### src/rtl/mem_arbiter.sv
// Shares the single main-memory port between icache refills and dcache refill/write-back.
// One line transaction at a time: IDLE grants, MEM waits for mem_ack, RESP pulses the owner's ack.
module mem_arbiter #(
  parameter int ADDR_W = 32,
  parameter int LINE_W = 128
) (
  input  logic              clk,
  input  logic              reset,
  input  logic              ic_req,
  input  logic [ADDR_W-1:0] ic_addr,
  output logic              ic_ack,
  output logic [LINE_W-1:0] ic_rdata,
  input  logic              dc_req,
  input  logic              dc_we,
  input  logic [ADDR_W-1:0] dc_addr,
  input  logic [LINE_W-1:0] dc_wdata,
  output logic              dc_ack,
  output logic [LINE_W-1:0] dc_rdata,
  output logic              mem_req,
  output logic              mem_we,
  output logic [ADDR_W-1:0] mem_addr,
  output logic [LINE_W-1:0] mem_wdata,
  input  logic [LINE_W-1:0] mem_rdata,
  input  logic              mem_ack
);

  typedef enum logic [1:0] {
    IDLE,
    MEM,
    RESP
  } state_t;

  state_t state;
  state_t next_state;

  logic owner_dc;
  logic last_gnt_dc;
  logic grant_dc;
  logic grant_ic;

  // On a tie the requester that did not win last time gets the port.
  assign grant_dc = dc_req && (!ic_req || !last_gnt_dc);
  assign grant_ic = ic_req && !grant_dc;

  always_ff @(posedge clk or posedge reset) begin
    if (reset) begin
      state <= IDLE;
    end else begin
      state <= next_state;
    end
  end

  always_comb begin
    next_state = state;
    case (state)
      IDLE:    if (grant_ic || grant_dc) next_state = MEM;
      MEM:     if (mem_ack) next_state = RESP;
      RESP:    next_state = IDLE;
      default: next_state = IDLE;
    endcase
  end

  // Every output is a flop; acks default low so they can only pulse for the RESP cycle.
  always_ff @(posedge clk or posedge reset) begin
    if (reset) begin
      mem_req     <= 1'b0;
      mem_we      <= 1'b0;
      mem_addr    <= '0;
      mem_wdata   <= '0;
      ic_ack      <= 1'b0;
      dc_ack      <= 1'b0;
      ic_rdata    <= '0;
      dc_rdata    <= '0;
      owner_dc    <= 1'b0;
      last_gnt_dc <= 1'b0;
    end else begin
      ic_ack <= 1'b0;
      dc_ack <= 1'b0;
      case (state)
        IDLE: begin
          if (grant_ic || grant_dc) begin
            mem_req     <= 1'b1;
            mem_addr    <= grant_dc ? dc_addr : ic_addr;
            mem_we      <= grant_dc && dc_we;
            mem_wdata   <= grant_dc ? dc_wdata : '0;
            owner_dc    <= grant_dc;
            last_gnt_dc <= grant_dc;
          end
        end
        MEM: begin
          if (mem_ack) begin
            mem_req <= 1'b0;
            if (owner_dc) begin
              dc_rdata <= mem_rdata;
              dc_ack   <= 1'b1;
            end else begin
              ic_rdata <= mem_rdata;
              ic_ack   <= 1'b1;
            end
          end
        end
        default: begin
        end
      endcase
    end
  end

endmodule

### config.mk
export PLATFORM = asap7
export DESIGN_NAME = mem_arbiter
export DESIGN_NICKNAME = d
export VERILOG_FILES = /design/src/rtl/mem_arbiter.sv
export SDC_FILE = /design/constraint.sdc
export NUM_CORES = 1
export LEC_CHECK = 0
export BUFFER_PORTS_ARGS = -buffer_cell BUFx3_ASAP7_75t_R
export CORE_MARGIN = 1
export CORE_UTILIZATION = 40
export CORNER = BC
export CTS_BUF_LIST = BUFx4_ASAP7_75t_R
export CTS_CLUSTER_DIAMETER = 8
export DETAILED_ROUTE_END_ITERATION = 8
export GPL_ROUTABILITY_DRIVEN = 0
export PLACE_DENSITY = 0.65
export SLEW_MARGIN = 5
export SYNTH_ARGS = -nofsm -noshare
export SYNTH_HDL_FRONTEND = slang
export SYNTH_SLANG_ARGS = --single-unit
### constraint.sdc
# times in ps, capacitances in fF
create_clock -name clk -period 1360 [get_ports clk]
set_clock_uncertainty 5 [all_clocks]
set_input_delay 340 -clock clk [delete_from_list [all_inputs] [get_ports clk]]
set_output_delay 340 -clock clk [all_outputs]
set_load 5 [all_outputs]
; ---- Yosys cells after proc, flatten, opt, wreduce, memory -nomap -nowiden
; Index checks and enable logic that the tools add are counted.
[totals]
register_bits = 423
in_bits = 326
[op_classes]
bitwise_logic = 1
muxes = 14
reduce_logical = 15
eq_ne = 3
[ops]
columns = cell, count
row1 = $mux 128, 1
row2 = $mux 32, 1
row3 = $reduce_and 3->1, 3
row4 = $mux 1, 8
row5 = $mux 2, 2
row6 = $ne 2x2->1 const B, 2
row7 = $pmux 2 s2, 1
row8 = $reduce_and 2->1, 2
row9 = $logic_and 1x1->1, 3
row10 = $logic_not 1->1, 3
row11 = $eq 2x1->1 const B, 1
row12 = $logic_not 2->1, 1
row13 = $logic_or 1x1->1, 2
row14 = $pmux 1 s2, 1
row15 = $reduce_bool 2->1, 1
row16 = $not 1->1, 1

; ---- Logic depth before layout (Yosys ltp)
[logic_depth]
word_depth = 8
ltp_mapped = 6
mapped_depth_nobuf = 4

; ---- Least setup slack after synthesis
; Ideal clock, no wire load.
[synth_timing]
path_type = input to register
from = input mem_ack
to = register dc_rdata[100]
setup_slack_ps = 894.0
path_stages = 6
arrival_ps = 446.3
required_ps = 1340.3
n_path_buf = 2
setup_ps = 14.7
path_cell_list = INVx1 -> OR4x2 -> INVx3 -> BUFx6f -> BUFx6f -> OA21x2
[synth_between]
elab_chain_len = 1
[synth_lines]
columns = item, line
row1 = start: declaration, 24  ; input logic mem_ack
row2 = $reduce_and 3->1 (no line), --
row3 = end signal: assignment, 94  ; dc_rdata <= mem_rdata;
row4 = end: declaration, 18  ; output logic [LINE_W-1:0] dc_rdata,
; Every way passes these cells.
; A chain may end at the register's enable or synchronous reset.

; ---- Worst setup path after layout
[layout_timing]
from = input mem_ack
to = register dc_rdata[74]
; The elaborated chain is that of the path after synthesis.

==> results.json <==
{
  "status": "finished clean",
  "dp_hpwl_um": 5960,
  "maxCapViolations": 0,
  "antenna_left": 0,
  "fmax_ghz": 1.64,
  "dr.pass1.iters": 5,
  "hold_ws_ps": 33.7,
  "dp_cells": 3017,
  "netlist.area_leader.share_pct": 59.9,
  "synthFlopType": "DFFASRHQNx1",
  "route.m3.wl_um": 3360,
  "ctsHtreeMaxLevel": 3,
  "crit_type": "in2reg",
  "synth_most_common_cell": "INVx1",
  "critPathArrivalTime_ps": 665,
  "slew_violations": 0,
  "portBuffers": 745,
  "min_period_over_period_pct": 44.9,
  "grt-ovfl-total": 0,
  "antennaDiodeCount": 0,
  "min_to": "mem_addr[31]",
  "slowest_delay_ps": 80,
  "clockBufferDepth": 3,
  "drt_iter0_drc": 574,
  "crit_buf_inv": 4,
  "dpl_cell_area_um2": 347,
  "worstRegToRegCells": 5,
  "multi_input_area_um2": 76.0,
  "maxSlewHeadroom_pct": 1.99,
  "grt_max_degree": 131,
  "r2r_slack_ps": 970,
  "cts_resized": 0,
  "required_ps": 1415,
  "ys_seq_elements": 423,
  "wl_m2_um": 2510,
  "netlist_area_um2": 268,
  "hp-class": "reg2reg",
  "clockRootBuffer": "BUFx4",
  "cpLargestDelayFamily": "buffers and inverters",
  "num-fill-cells": 3555,
  "post-route-util_pct": 54.2,
  "worst_pin_slew_ps": 314,
  "crit_chain": "BUFx3 -> INVx1 -> OR4x2 -> INVx3 -> BUFx3 -> OA21x2",
  "drc": 0,
  "p_total_mw": 2.78,
  "crit_path_start_kind": "input port",
  "synth_top_area_cell": "DFFASRHQNx1",
  "r2r_end": "dc_rdata[74]",
  "wire_per_inst_um": 2.59,
  "cts-hold-fix-buffers": 0,
  "drive_above_1_share_pct": 48.1,
  "seq_area_frac_synth_pct": 59.9,
  "stdcell_count": 3131,
  "vias_per_cell": 6.67,
  "clock_latency_ps": 76,
  "peakVddDrop_v": 0.00183,
  "fp.dieW_um": 27.9,
  "seq_area_um2": 160,
  "finalSetupTns_ps": 0,
  "synth.distinct_cells": 21,
  "avgSynthCellArea_um2": 0.156,
  "setup_ws_ps": 750,
  "rsz0062_at_grt": "false",
  "core-area_um2": 662,
  "pin_count": 746,
  "cp-startpoint": "mem_ack",
  "synth_area_leaders": "DFFASRHQNx1 60%, OA21x2 9.8%, OR2x2 8.4%",
  "fin_area_um2": 359,
  "grt_usage_pct": 12.2,
  "r2r-start": "state[1]",
  "clkSinkCount": 423,
  "path_common_cell": "BUFx3",
  "p_leak_nw": 178,
  "fp-row-count": 95,
  "dieArea_um2": 777,
  "place_ws_ps": 681,
  "synth_common_cells": "425 x INVx1, 423 x DFFASRHQNx1, 257 x OA21x2, 256 x OR2x2, 130 x AO32x1",
  "pwr_density_cell_nw_per_um2": 7750,
  "crit_path_end_kind": "flip-flop",
  "numCtsBuffers": 75,
  "final_nets": 3185,
  "slowest_stage": "OR4x2",
  "routed_wl_um": 8120,
  "hold_depth": 1,
  "yosysWarnings": 1,
  "grt_pass1_vias": 19500,
  "synth_cells": 1711,
  "grt_pass1_wl_um": 11600,
  "vias": 20900,
  "crit_path_max_fanout": 67,
  "setup-violations-final": 0,
  "die_y_um": 27.9,
  "wl_m4_um": 1620,
  "worst_hold_startpoint": "mem_addr[31]",
  "hold_violations": 0,
  "cts_tree": "built",
  "initial_core_util_pct": 40.4,
  "period_minus_slack_ps": 610,
  "synthToLayoutAreaGrowth_pct": 34.1,
  "clkTransAtPathRegs_ps": 13,
  "async_reset_ff_share_pct": 100,
  "cts_setup_buffers": 0
}
==> state kept, by name (all words and copies together) (netlist names) <==
signal       count
mem_req          1
ic_ack           1
mem_wdata      128
dc_rdata       128
mem_we           1
mem_addr        32
ic_rdata       128
last_gnt_dc      1
dc_ack           1
state            2
==> final cells by class <==
| type | count | share of cell area, % |
|---|---|---|
| clock buffer | 101 | 2.87 |
| clock inverter | 10 | 0.183 |
| inverter | 428 | 5.24 |
| multi-input combinational | 748 | 21.2 |
| sequential | 423 | 44.7 |
| tap | 238 | 1.93 |
| tie | 423 | 5.15 |
| timing repair buffer | 760 | 18.8 |
==> worst register-to-register path: cells and delay by family, from the launching register on <==
| family | cells | stage delay (ps) |
|---|---|---|
| AOI/OAI and AO/OA | 1 | 75 |
| buffers and inverters | 3 | 162 |
| DFF | 1 | 53 |
| and+or+nand+nor | 1 | 79 |
==> routing by layer <==
metal  share of wire (%)  vias to the layer above  track usage (%)
M3                    41                     1922             21.1
M4                    20                      514             9.71
M6                 0.049                        2                0
M5                   7.6                       12             5.55
M7                     0                        -                0
M2                    31                    11200             25.1
M1                     -                     7250                -
==> kinds of logic (layout without fill, tap and decap cells) <==
logic type / count (synthesis) / after routing / synth area share, %
compound gates: 454 / 454 / 18.7
buf+inv: 539 / 1299 / 11.7
flops: 423 / 423 / 59.9
other cells: 1 / 423 / 0.0163
simple gates: 294 / 294 / 9.65
==> how the worst max path moves through the flow <==
stage	to	cells after the start
detailed placement	ic_rdata[75]	6
floorplan	dc_ack	1
finish	dc_rdata[74]	6
CTS	ic_rdata[73]	6
global route	dc_rdata[63]	6
global placement	ic_rdata[70]	6
==> report_power, final <==
| part | leakage (nW) | internal, mW | switching [mW] |
|---|---|---|---|
| logic | 120 | 0.645 | 0.878 |
| clock network | 8.09 | 0.178 | 0.169 |
| registers | 50.1 | 0.831 | 0.0814 |
==> cell usage in the layout, fill, tap and decap left out, types with 6 or more instances in the layout <==
cell         count
INVx2            7
AO32x1         130
INVx3            6
AOI22x1         32
OA21x2         257
TIEHIx1        423
OR2x2          256
NAND2x1         33
BUFx3          754
DFFASRHQNx1    423
AOI21x1         32
INVx1          424
BUFx4          101
Note: power is estimated with default switching activity, not from simulation.
